## config.mk

```make
export PLATFORM = asap7
export DESIGN_NAME = fifo_loader
export DESIGN_NICKNAME = d
export VERILOG_FILES = /design/src/rtl/fifo_loader_pkg.sv /design/src/rtl/fifo_loader_hold.sv /design/src/rtl/fifo_loader.sv
export SDC_FILE = /design/constraint.sdc
export NUM_CORES = 1
export LEC_CHECK = 0
export BUFFER_PORTS_ARGS = -buffer_cell BUFx2_ASAP7_75t_R
export CORE_MARGIN = 1.2
export CORE_UTILIZATION = 45
export CORNER = BC
export CTS_BUF_LIST = BUFx8_ASAP7_75t_R
export DETAILED_ROUTE_END_ITERATION = 10
export PLACE_DENSITY = 0.75
export SETUP_SLACK_MARGIN = 40.0
export SLEW_MARGIN = 20
export SYNTH_ARGS = -nofsm -noshare
export SYNTH_HDL_FRONTEND = slang
export SYNTH_HIERARCHICAL = 1
export SYNTH_MINIMUM_KEEP_SIZE = 0
export SYNTH_SLANG_ARGS = --single-unit
```

## constraint.sdc

```tcl
# times in ps, capacitances in fF
create_clock -name w_clk -period 505 [get_ports w_clk]
set_clock_uncertainty 15 [all_clocks]
set_input_delay 101 -clock w_clk [delete_from_list [all_inputs] [get_ports w_clk]]
set_output_delay 101 -clock w_clk [all_outputs]
set_load 1 [all_outputs]
```

## src/rtl/fifo_loader_pkg.sv

```systemverilog
// Shared types and default widths for the FIFO write-side loader.
package fifo_loader_pkg;

   localparam int DEF_DATA_SIZE  = 8;
   localparam int DEF_ADDR_WIDTH = 10;
   localparam int DEF_LEN_WIDTH  = 8;

   typedef enum logic [1:0] {
      IDLE,
      CLEAR,
      STREAM,
      DONE
   } state_t;

endpackage

```

## src/rtl/fifo_loader_hold.sv

```systemverilog
// One-entry skid register that parks a RAM word which arrived while the FIFO was full.
module fifo_loader_hold
   import fifo_loader_pkg::*;
#(
   parameter int data_size = DEF_DATA_SIZE
) (
   input  logic                 w_clk,
   input  logic                 reset,
   input  logic                 load,
   input  logic                 unload,
   input  logic [data_size-1:0] data_in,
   output logic [data_size-1:0] data_out,
   output logic                 valid
);

   logic [data_size-1:0] data_q;

   // Load wins over unload; the loader never requests both in one cycle.
   always_ff @(posedge w_clk) begin
      if (reset) begin
         valid  <= 1'b0;
         data_q <= '0;
      end else if (load) begin
         valid  <= 1'b1;
         data_q <= data_in;
      end else if (unload) begin
         valid  <= 1'b0;
      end
   end

   assign data_out = data_q;

endmodule

```

## src/rtl/fifo_loader.sv

```systemverilog
// Streams a burst of words from a 1-cycle-latency buffer RAM into a FIFO write port,
// absorbing fifo_full backpressure with a single hold entry.
module fifo_loader
   import fifo_loader_pkg::*;
#(
   parameter int data_size      = DEF_DATA_SIZE,
   parameter int addr_width     = DEF_ADDR_WIDTH,
   parameter int len_width      = DEF_LEN_WIDTH,
   parameter bit clear_on_start = 1'b1
) (
   input  logic                  w_clk,
   input  logic                  reset,
   input  logic                  start,
   input  logic [addr_width-1:0] base_addr,
   input  logic [len_width-1:0]  length,
   output logic                  busy,
   output logic                  done,
   output logic [len_width-1:0]  words_written,
   output logic                  mem_rd_en,
   output logic [addr_width-1:0] mem_addr,
   input  logic [data_size-1:0]  mem_rdata,
   output logic                  fifo_w_en,
   output logic [data_size-1:0]  fifo_data,
   input  logic                  fifo_full,
   output logic                  fifo_clear
);

   localparam logic [len_width-1:0] LEN_ONE = len_width'(1);

   state_t                state, next_state;
   logic [addr_width-1:0] base_q;
   logic [len_width-1:0]  len_q;
   logic [len_width-1:0]  issued;
   logic [len_width-1:0]  written;
   logic                  rd_pending;
   logic                  accept;
   logic                  hold_load, hold_unload, hold_valid;
   logic [data_size-1:0]  hold_data;

   assign accept = (state == IDLE) && start;

   always_ff @(posedge w_clk) begin
      if (reset) state <= IDLE;
      else       state <= next_state;
   end

   // A zero-length burst skips streaming entirely, after the optional clear.
   always_comb begin
      next_state = state;
      case (state)
         IDLE: begin
            if (start) begin
               if (clear_on_start)      next_state = CLEAR;
               else if (length == '0)   next_state = DONE;
               else                     next_state = STREAM;
            end
         end
         CLEAR:   next_state = (len_q == '0) ? DONE : STREAM;
         STREAM:  if (fifo_w_en && ((written + LEN_ONE) == len_q)) next_state = DONE;
         DONE:    next_state = IDLE;
         default: next_state = IDLE;
      endcase
   end

   // A parked word always drains before a fresh read is issued, which keeps words in order.
   always_comb begin
      busy        = (state != IDLE);
      done        = (state == DONE);
      fifo_clear  = (state == CLEAR);
      mem_rd_en   = 1'b0;
      fifo_w_en   = 1'b0;
      fifo_data   = '0;
      hold_load   = 1'b0;
      hold_unload = 1'b0;
      if (state == STREAM) begin
         mem_rd_en = (issued < len_q) && !hold_valid && !fifo_full;
         if (hold_valid && !fifo_full) begin
            fifo_w_en   = 1'b1;
            fifo_data   = hold_data;
            hold_unload = 1'b1;
         end else if (rd_pending && !fifo_full) begin
            fifo_w_en = 1'b1;
            fifo_data = mem_rdata;
         end else if (rd_pending && fifo_full) begin
            hold_load = 1'b1;
         end
      end
   end

   always_ff @(posedge w_clk) begin
      if (reset) begin
         base_q     <= '0;
         len_q      <= '0;
         issued     <= '0;
         written    <= '0;
         rd_pending <= 1'b0;
      end else begin
         rd_pending <= mem_rd_en;
         if (accept) begin
            base_q  <= base_addr;
            len_q   <= length;
            issued  <= '0;
            written <= '0;
         end else begin
            if (mem_rd_en) issued  <= issued + LEN_ONE;
            if (fifo_w_en) written <= written + LEN_ONE;
         end
      end
   end

   assign mem_addr      = base_q + addr_width'(issued);
   assign words_written = written;

   fifo_loader_hold #(
      .data_size (data_size)
   ) u_hold (
      .w_clk    (w_clk),
      .reset    (reset),
      .load     (hold_load),
      .unload   (hold_unload),
      .data_in  (mem_rdata),
      .data_out (hold_data),
      .valid    (hold_valid)
   );

endmodule

```

# Yosys cells after proc, flatten, opt, wreduce, memory -nomap -nowiden
# Index checks and enable logic that the tools add are counted.
# Widths: inputs -> output; s select.
# totals
ff_bits,46
latch_bits,0
mem_bits_rw,0
rom_bits,0
in_bits,30
memories,0
# op_classes
add_sub_neg,3
n_mul,0
div,0
n_lt_le_gt_ge,1
n_eq_ne,6
shift,0
muxes,19
bitwise_logic,0
reduce_logical,15
# op_table
op,n
$mux 8,3
$add 8x1->8 const B,2
$mux 1,13
$add 10x8->10,1
$eq 8x8->1,1
$logic_not 8->1,1
$lt 8x8->1,1
$pmux 2 s4,1
$logic_and 1x1->1,7
$eq 2x2->1 const B,2
$mux 2,2
$ne 2x2->1 const B,2
$reduce_bool 2->1,2
$eq 2x1->1 const B,1
$logic_not 1->1,2
$logic_not 2->1,1
$reduce_and 2->1,1
$reduce_or 2->1,1

# Logic depth before layout (Yosys ltp)
# Gate-level depths: netlist (run 1).
# depth
ltp_word,8
depth_mapped,11

# By module
# Netlist (run 1), hierarchy kept.
# by_module_without_submodules
module,instances,cells_per_inst,area_each_um2,seq_area_each_um2
fifo_loader,1,262,33.272,10.789
fifo_loader_hold,1,46,5.672,2.624

# Worst setup path after synthesis (run 1)
# Ideal clock, no wire load.
# synth_timing
kind,register to output
startpoint,reg issued[0]
endpoint,out mem_addr[9]
arrival_time_ps,259.2
required_time_ps,389.0
path_slack_ps,129.8
stages_incl_launch_ff,12
path_buffers,0
path_cell_list,DFFHQNx1 NOR2x1 FAx1 INVx1 FAx1 MAJx2 MAJx2 MAJx2 MAJx2 MAJx2 NOR2x1 XNOR2x2
# synth_via
elab_chain_len,1
# synth_lines
element,line_no,text
"start, declared",fifo_loader.sv:33,logic [len_width-1:0] issued;
"start signal, assigned",fifo_loader.sv:105,if (mem_rd_en) issued <= issued + LEN_ONE;
$add 10x8->10,fifo_loader.sv:111,assign mem_addr = base_q + addr_width'(issued);
"end, declared",fifo_loader.sv:20,"output logic [addr_width-1:0] mem_addr,"
# No other way between the ends.

# Final worst setup path (run 1)
# Ends and elaborated chain as after synthesis.

==> impl_metrics.ini, run 1 <==
[sta]
slew_headroom_pct = 58.7
post-route-period-util_pct = 86.8
grt_setup_unrepaired = no
tightestPinTransition_ps = 132
finalHoldViolations = 0
setup_viol = 0
finalSetupTns_ps = 0
fmax_ghz = 2.28
fin_crit_ps = 438
layout_setup_ws_ps = 66.7
final_max_slew_viol_count = 0
fin_hold_ws_ps = 34.4

[yosys]
syn-cell-area_um2 = 38.9
synthCells = 308
syn_nets = 340
syn_avg_cell_area_um2 = 0.126
synth_area_leader_cell = DFFHQNx1
ys_warn_count = 33
synth_top_area_share_pct = 34.4
ys_seq_area_share_pct = 34.4
ys_ff_latch = 46
ys_types = 33
synth_area_leaders = DFFHQNx1 (34%), XNOR2x2 (7.0%), NAND2x1 (6.3%)

[drt]
wl_per_cell_um = 1.68
drtPass1Iterations = 2
postRouteWirelength_um = 717
drt_iter0_drc = 52
remaining_drc_errors = 0
dr_wl_m4_um = 59
m2Wirelength_um = 290
postRouteAntennaNets = 0
vias = 2751
via_per_inst = 6.43
route.m3.wl_um = 339

[clock_tree]
holdBufCountCts = 0
path_clk_slew_ps = 13
clock_path_buffers = 2
cts_tree = done
clk_latency_ps = 37
h-tree-depth = 2
cts_setup_buffers = 0
cts.sink_count = 46
numCtsBuffers = 5
root_buffer = BUFx8
cts-resized-gates = 0

[global_route]
grt_pass1_wl_mm = 1.18
grt_max_degree = 38
grt_util_all_layers_pct = 6.52
grt_pass1_vias = 2688
grt_overflow = 0

[finish]
regArea_um2 = 13.4
post-route-util_pct = 55.0
multi_input_area_um2 = 22.5
nets = 395
layout-drive-gt1-share_pct = 46.7
stdcell_area_um2 = 45.3
area_delta_synth_final_pct = 16.2
antenna_cells = 0
fill_cells = 446

[place]
dp.final_hpwl_um = 548
postPlaceCellArea_um2 = 44.2
dpl_worst_slack_ps = 106
gp_congestion = 0.542
portBuffers = 60

[worst_setup_path]
rrSetupSlack_ps = 265
start_kind = flop
critPathKind = reg -> out
r2r_end = issued[1]$_SDFFE_PP0P_
critPathArrivalTime_ps = 322
r2r-start = state[0]$_SDFFE_PP0P_
reg2reg_depth = 8
critPathMaxFanout = 6
cp_data_required_time_ps = 389
cp-end-kind = output port

[floorplan]
initial_core_util_pct = 47.3
fp.dieArea_um2 = 137
coreArea_um2 = 82.3
ios = 61
die_x_um = 11.7
fp-row-count = 33
die_y_um = 11.7

[power]
leakagePower_uw = 0.0296
peakVddDrop_mv = 1.83
powerDensity_nw_per_um2 = 7260

[worst_hold_path]
hold_path_startpoint = u_hold/data_out[0]$_SDFFE_PP0P_
hold_depth = 2
hold_end = u_hold/data_out[0]$_SDFFE_PP0P_
worstHoldPathType = reg -> reg

[flow_run]
max-cap-violations = 0

[outcome]
status = finished clean
-- report_power, final --
| part | internal [µW] | switching (µW) | total, µW |
|---|---|---|---|
| Clock | 53.9 | 43.3 | 97.2 |
| Sequential | 149 | 12.9 | 162 |
| Combinational | 40.5 | 28.9 | 69.5 |
-- area by class of cell --
| type | count | area share, % |
|---|---|---|
| Multi-Input combinational cell | 206 | 49.6 |
| Tap cell | 66 | 4.25 |
| Timing Repair Buffer | 60 | 9.66 |
| Sequential cell | 46 | 29.6 |
| Clock buffer | 6 | 2.32 |
| Inverter | 44 | 4.51 |
-- cells in the mapped netlist, drive strengths merged --
| library cell | number |
|---|---|
| AND3 | 15 |
| OR4 | 2 |
| AO32 | 9 |
| INV | 44 |
| OR3 | 13 |
| NOR2 | 20 |
| AOI21 | 1 |
| FA | 2 |
| AOI22 | 2 |
| XNOR2 | 17 |
| OR2 | 4 |
| AND4 | 2 |
| OA21 | 17 |
| OAI22 | 1 |
| OA211 | 21 |
| AND5 | 2 |
| OR5 | 1 |
| BUF | 12 |
| DFFHQN | 46 |
| AO22 | 1 |
| NAND2 | 28 |
| AO21 | 7 |
| MAJ | 12 |
| AND2 | 17 |
| XOR2 | 7 |
| OAI21 | 4 |
| OA222 | 1 |
-- flip-flops by register name (all words and copies together) (netlist names) --
register         count
base_q              10
issued               8
len_q                8
u_hold/data_out      8
words_written        8
state                2
rd_pending           1
u_hold/valid         1
-- worst max-delay path by stage --
stage,startpoint,to,slack (ps),depth (start not counted)
after CTS,issued[0]$_SDFFE_PP0P_,mem_addr[9],65,12
after global placement,issued[0]$_SDFFE_PP0P_,mem_addr[9],111,12
after detailed placement,issued[0]$_SDFFE_PP0P_,mem_addr[9],106,12
final,issued[0]$_SDFFE_PP0P_,mem_addr[9],67,12
after global routing,issued[0]$_SDFFE_PP0P_,mem_addr[9],55,12
after floorplan,issued[0]$_SDFFE_PP0P_,mem_addr[9],130,11
-- kinds of logic after synthesis --
| group | count (synthesis) | share of synthesized area, % |
|---|---|---|
| buf+inv | 56 | 7.86 |
| flops | 46 | 34.4 |
| simple gates | 104 | 24.3 |
| xor+xnor | 24 | 9.88 |
| compound gates | 64 | 18.4 |
| fa+ha+maj | 14 | 5.09 |
-- critical path, stage by stage, from the launching register on --
cell and delay [ps]:
DFFHQNx1 54, NOR2x1 16, FAx1 20, INVx1 14, FAx1 21, MAJx2 25
MAJx2 22, MAJx2 21, MAJx2 22, MAJx2 21, NOR2x1 8, XNOR2x2 25
BUFx2 13
-- stage by stage --
step	total power, µW	instances
after CTS	330	428
after global placement	235	422
final	329	428
after detailed placement	236	422
after global routing	338	428
after floorplan	220	308
-- layer usage --
layer,share of wire (%),track usage [%]
M7,0,0
M6,0,0
M5,3.8,2.17
M4,8.2,2.11
M3,47,13.2
M2,40,14.2
-- cell usage in the layout (no fill, tap or decap) --
master and count:
NOR2x1 20, INVx6 1, DFFHQNx1 46, OR3x1 12, OA222x2 1, INVx2 3
OA21x2 17, AO22x1 1, AND2x4 3, MAJx2 12, OAI21x1 4, AOI22x1 2
AND2x2 14, AND4x1 2, AND5x1 2, NAND2x1 28, AO21x1 7, AO32x1 9
AOI21x1 1, OR2x2 4, INVx1 40, BUFx8 6, OAI22x1 1, OR5x1 1
OR3x2 1, AND3x2 2, XOR2x2 7, AND3x1 13, BUFx2 60, FAx1 2
OA211x2 21, OR4x1 2, XNOR2x2 17
Note: power is estimated with default switching activity, not from simulation.
==> run 2: changes to the inputs <==
--- a/config.mk
+++ b/config.mk
@@ -11,11 +11,9 @@
 export CORNER = BC
 export CTS_BUF_LIST = BUFx8_ASAP7_75t_R
 export DETAILED_ROUTE_END_ITERATION = 10
-export PLACE_DENSITY = 0.75
+export PLACE_DENSITY = 0.74
 export SETUP_SLACK_MARGIN = 40.0
 export SLEW_MARGIN = 20
 export SYNTH_ARGS = -nofsm -noshare
 export SYNTH_HDL_FRONTEND = slang
-export SYNTH_HIERARCHICAL = 1
-export SYNTH_MINIMUM_KEEP_SIZE = 0
 export SYNTH_SLANG_ARGS = --single-unit
==> run 2 against run 1 <==
Final area grew 3.9%. First-iteration DRC count grew 87%. Combinational power grew 8.2%. Die area grew 4.6%. Largest power group unchanged.
==> impl_metrics.ini, run 2 <==
[power]
internal_power_uw = 240
clkPwrFrac_pct = 29.6
combPwrFrac_pct = 22.4
powerDensity_nw_per_um2 = 7140
leakagePower_uw = 0.0302
p_sw_uw = 96.0
switching_share_pct = 28.6
seqPwrFrac_pct = 48.0
peakVddDrop_mv = 1.97

[yosys]
synth_compound_area_share_pct = 22.3
yosys.area_share.xor_xnor_pct = 12.2
ys_top_cells_by_count = DFFHQNx1 (46), INVx1 (45), NAND2x1 (34), OA211x2 (32), XNOR2x2 (20)
synth_comb_area_leader = compound AO/OA/AOI/OAI gates
synth_area_leader_cell = DFFHQNx1
synth_area_leaders = DFFHQNx1 (33%), OA211x2 (9.1%), XNOR2x2 (7.8%)
synth_top_area_share_pct = 32.5
synth_most_common_cell = DFFHQNx1
syn_nets = 351
synth_ff_type = DFFHQNx1
syn_avg_cell_area_um2 = 0.129
ys_types = 38
ys_seq_area_share_pct = 32.5
synthAdderAreaFrac_pct = 2.58
ys_warn_count = 1
syn-cell-area_um2 = 41.2
ys_ff_latch = 46
synthCells = 319
yosys.area_share.simple_pct = 21.4
synth_async_sr_flop_share_pct = 0

[sta]
tightestPinTransition_ps = 130
fmax_ghz = 2.36
finalSetupTns_ps = 0
final_max_slew_viol_count = 0
fin_crit_ps = 424
slew_headroom_pct = 59.3
post-route-period-util_pct = 83.9
finalHoldViolations = 0
grt_setup_unrepaired = no
setup_viol = 0

[finish]
antenna_cells = 0
largest_reg_flops = 10
layout-drive-gt1-share_pct = 45.6
regMostFlops = base_q
final_cell_mix = BUFx2 (60), DFFHQNx1 (46), INVx1 (45)
final_cells = 434
area_delta_synth_final_pct = 14.1
nets = 397
final_common_cell = BUFx2
fill_cells = 489

[worst_hold_path]
worstHoldPathType = reg -> reg

[place]
portBuffers = 60
dp.final_hpwl_um = 585
gp_congestion = 0.556
dp_cells = 426

[worst_setup_path]
path_buf_inv = 2
critPathKind = reg -> out
cp-end-kind = output port
r2r_end = issued[1]$_SDFFE_PP0P_
r2r-start = state[0]$_SDFFE_PP0P_
critPathMaxFanout = 9
crit_path_max_incr_delay_ps = 60
reg2reg_depth = 5
cp.depth = 11
critPathSlowestCell = DFFHQNx1
startpoint = issued[0]$_SDFFE_PP0P_
crit_path_cell_trace = NOR2x1 -> FAx1 -> INVx1 -> FAx1 -> MAJx2 -> OA221x2 -> OR2x2 -> MAJx2 -> NOR2x1 -> XNOR2x2 -> BUFx2
start_kind = flop
cp_data_required_time_ps = 389
cp-endpoint = mem_addr[9]
rrSetupSlack_ps = 253
crit_family = adder cells
critPathArrivalTime_ps = 308

[clock_tree]
clock_path_buffers = 2
clk_latency_ps = 38
cts_setup_buffers = 0
holdBufCountCts = 0
numCtsBuffers = 5
cts.sink_count = 46
path_clk_slew_ps = 14
cts-resized-gates = 0
cts_tree = done
h-tree-depth = 2
root_buffer = BUFx8

[global_route]
grt_max_degree = 39
grt_pass1_vias = 2750
grt_util_all_layers_pct = 6.59
grt_overflow = 0
grt_pass1_wl_mm = 1.29

[floorplan]
fp-row-count = 34
die_x_um = 12.0
die_y_um = 12.0
ios = 61
fp.dieArea_um2 = 143
initial_core_util_pct = 47.2
coreArea_um2 = 87.2

[drt]
drtPass1Iterations = 4
postRouteAntennaNets = 0
wl_per_cell_um = 1.79
remaining_drc_errors = 0
vias = 2926
postRouteWirelength_um = 775
drt_iter0_drc = 97
via_per_inst = 6.74

[outcome]
status = finished clean

[flow_run]
max-cap-violations = 0
==> run 2: area by class of cell <==
| type | count | area [µm²] | share of cell area (%) |
|---|---|---|---|
| multi-input cells | 206 | 24.1 | 51.3 |
| flip-flops and latches | 46 | 13.4 | 28.5 |
| repair buffers | 60 | 4.37 | 9.30 |
| inverters | 46 | 2.03 | 4.31 |
| well taps | 68 | 1.98 | 4.22 |
| clock buffers | 5 | 0.875 | 1.86 |
| clock inverters | 3 | 0.248 | 0.527 |
==> run 2: per-layer routing <==
layer	up-vias	wire (µm)	share of wire, %	track usage, %
M1	1169	-	-	-
M6	0	0	0	0
M3	172	333	43	11.4
M4	34	80	10	2.91
M5	0	34	4.4	2.27
M2	1551	326	42	15.8
M7	-	0	0	0
==> run 2: worst register-to-register path, stage delays in order (launching register included) <==
cell and delay, ps:
DFFHQNx1 55, NAND2x1 20, OR2x2 58, AND2x2 50
AND5x1 35, AO21x1 13
==> run 2: cells by family (layout without fill, tap and decap cells) <==
| group | count (synthesis) | in the layout |
|---|---|---|
| flip-flops | 46 | 46 |
| buffers and inverters | 67 | 114 |
| adder cells (fa/ha/maj) | 7 | 7 |
| XOR/XNOR | 31 | 31 |
| AND/OR/NAND/NOR | 96 | 96 |
| AO/OA/AOI/OAI | 72 | 72 |
==> run 2: how the worst min path moves through the flow <==
stage | start | endpoint | slack (ps) | cells past startpoint
floorplan | issued[7]$_SDFFE_PP0P_ | issued[7]$_SDFFE_PP0P_ | 35 | 2
detailed placement | issued[7]$_SDFFE_PP0P_ | issued[7]$_SDFFE_PP0P_ | 39 | 1
global route | words_written[4]$_SDFFE_PP0P_ | words_written[4]$_SDFFE_PP0P_ | 42 | 2
global placement | words_written[6]$_SDFFE_PP0P_ | words_written[6]$_SDFFE_PP0P_ | 38 | 2
CTS | issued[7]$_SDFFE_PP0P_ | issued[7]$_SDFFE_PP0P_ | 39 | 1
finish | issued[7]$_SDFFE_PP0P_ | issued[7]$_SDFFE_PP0P_ | 39 | 1
==> run 2: power groups by stage <==
stage / clock, µW / combinational, µW / sequential [µW]
3_3_place_gp: 0 / 74.6 / 166
3_5_place_dp: 0 / 75.2 / 166
5_1_grt: 105 / 79.0 / 162
2_1_floorplan: 0 / 63.8 / 163
6_report: 99.4 / 75.2 / 161
4_1_cts: 101 / 75.4 / 161
==> run 2: metrics by stage <==
step / setup slack, ps / cell area, µm² / total power (µW) / utilization, % / hold WS [ps]
floorplan: 151 / 41.2 / 227 / - / 34.6
global placement: 126 / 45.9 / 240 / 52.6 / 38.4
detailed placement: 123 / 45.9 / 241 / 52.6 / 38.8
CTS: 80.2 / 47.0 / 338 / 53.9 / 39.1
global route: 69.4 / 47.0 / 346 / 53.9 / 41.6
finish: 81.3 / 47.0 / 336 / 53.9 / 39.0
==> run 3: changes to the inputs <==
--- a/config.mk
+++ b/config.mk
@@ -11,7 +11,7 @@
 export CORNER = BC
 export CTS_BUF_LIST = BUFx8_ASAP7_75t_R
 export DETAILED_ROUTE_END_ITERATION = 10
-export PLACE_DENSITY = 0.74
+export PLACE_DENSITY = 0.77
 export SETUP_SLACK_MARGIN = 40.0
 export SLEW_MARGIN = 20
 export SYNTH_ARGS = -nofsm -noshare
==> constraint.sdc (replaced) <==
# times in ps, capacitances in fF
create_clock -name w_clk -period 370 [get_ports w_clk]
set_clock_uncertainty 15 [all_clocks]
set_input_delay 74 -clock w_clk [delete_from_list [all_inputs] [get_ports w_clk]]
set_output_delay 74 -clock w_clk [all_outputs]
set_load 1 [all_outputs]
==> run 3 against run 2 <==
Clock power up 38%. Sequential share of layout area fell by 0.56 points. Combinational power up 42%. Flip-flop and latch count is the same. Critical path depth stayed put. Setup slack worse by 78 ps. Die area stayed put. Highest routed layer unchanged.
==> impl_metrics.ini, run 3 (synthesis gave the netlist of run 2 again) <==
[outcome]
status = finished clean

[floorplan]
initial_core_util_pct = 47.2
coreArea_um2 = 87.2
fp.dieArea_um2 = 143
die_x_um = 12.0
fp-row-count = 34
ios = 61
die_y_um = 12.0

[worst_setup_path]
rrSetupSlack_ps = 140
cp-end-kind = output port
start_kind = flop
r2r_end = issued[7]$_SDFFE_PP0P_
reg2reg_depth = 6
critPathKind = reg -> out
critPathArrivalTime_ps = 278
r2r-start = state[1]$_SDFFE_PP0P_
critPathMaxFanout = 2
cp_data_required_time_ps = 281

[finish]
antenna_cells = 0
nets = 407
regArea_um2 = 13.4
area_delta_synth_final_pct = 16.4
fill_cells = 493
largest_reg_flops = 10
final_cell_mix = BUFx2 (57), DFFHQNx1 (46), INVx1 (44)
final_common_cell = BUFx2
layout-drive-gt1-share_pct = 47.6
regMostFlops = base_q
multi_input_area_um2 = 24.1

[power]
seqPwrFrac_pct = 47.4
switching_share_pct = 28.9
clkPwrFrac_pct = 29.6
leakagePower_uw = 0.0316
p_sw_uw = 134
combPwrFrac_pct = 23.0
internal_power_uw = 329
peakVddDrop_mv = 3.75
powerDensity_nw_per_um2 = 9650
p_total_uw = 463

[clock_tree]
root_buffer = BUFx8
h-tree-depth = 2
cts_tree = done
clk_latency_ps = 38
clock_path_buffers = 2
holdBufCountCts = 0
cts.sink_count = 46
numCtsBuffers = 5
path_clk_slew_ps = 15

[flow_run]
max-cap-violations = 0

[sta]
slew_headroom_pct = 68.6
tightestPinTransition_ps = 100
fmax_ghz = 2.72
fin_hold_ws_ps = 30.0
fin_crit_ps = 367
finalHoldViolations = 0
setup_viol = 0
final_max_slew_viol_count = 0
post-route-period-util_pct = 99.2
grt_setup_unrepaired = yes

[place]
gp_congestion = 0.565
dp.final_hpwl_um = 594
portBuffers = 60

[drt]
m2Wirelength_um = 329
drtPass1Iterations = 2
via_per_inst = 6.71
remaining_drc_errors = 0
vias = 2978
route.m3.wl_um = 353
wl_per_cell_um = 1.77
drt_iter0_drc = 79
postRouteAntennaNets = 0
postRouteWirelength_um = 784
dr_wl_m4_um = 70

[global_route]
grt_pass1_vias = 2847
grt_util_all_layers_pct = 6.52
grt_overflow = 0
grt_max_degree = 38
grt_pass1_wl_mm = 1.28

[worst_hold_path]
hold_path_startpoint = reset
hold_depth = 2
worstHoldPathType = in -> reg
hold_end = u_hold.valid$_SDFFE_PP0P_
-- run 3: what timing repair did --
action / in CTS / in global routing
pin swaps: 4 / 3
setup buffers: 3 / 3
resized for setup: 3 / 2
setup endpoints to repair: 3 / 5
endpoints found under the hold margin: 0 / 0
-- run 3: stage by stage --
step	setup WS, ps	util (%)	std cells	cell area [µm²]	setup TNS (ps)
final	2.90	55.0	444	48.0	0
after global routing	-5.61	55.0	444	48.0	-5.61
after CTS	0.641	54.7	441	47.7	0
after detailed placement	34.4	53.0	430	46.3	0
after global placement	37.0	53.0	430	46.3	0
after floorplan	43.0	-	319	41.2	0
-- run 3: power by group through the flow --
stage	clock (µW)	combinational, µW	sequential [µW]
after floorplan	0	87.1	222
after detailed placement	0	103	226
after global routing	143	111	220
after global placement	0	103	226
after CTS	137	105	220
final	137	107	219
-- run 3: routing by layer --
metal  vias up  global-route usage [%]  share of wire, %
M4          37                    2.74               8.9
M5           0                    1.96               3.8
M3         171                    12.3                45
M7           -                       0                 0
M2        1583                    14.8                42
M1        1187                       -                 -
M6           0                       0                 0
-- run 3: worst max-delay path, stage by stage (launching register included) --
cell and delay, ps:
DFFHQNx1 41, INVx2 12, FAx1 18, INVx1 13, FAx1 21, MAJx2 27, OA221x2 23, OR2x2 19
MAJx2 20, NOR2x1 8, XNOR2x2 25, BUFx3 12
-- run 3: layout make-up --
class                   count  share of cell area (%)
well taps                  68                    4.13
multi-input cells         206                    50.3
repair buffers             70                    11.0
flip-flops and latches     46                    28.0
clock inverters             3                   0.517
inverters                  46                    4.25
clock buffers               5                    1.82
-- run 3: worst max-delay path by stage --
stage	startpoint	to
floorplan	issued[1]$_SDFFE_PP0P_	mem_addr[9]
global placement	base_q[0]$_SDFFE_PP0P_	mem_addr[9]
detailed placement	base_q[0]$_SDFFE_PP0P_	mem_addr[9]
CTS	issued[1]$_SDFFE_PP0P_	mem_addr[9]
global route	base_q[0]$_SDFFE_PP0P_	mem_addr[9]
finish	issued[1]$_SDFFE_PP0P_	mem_addr[9]
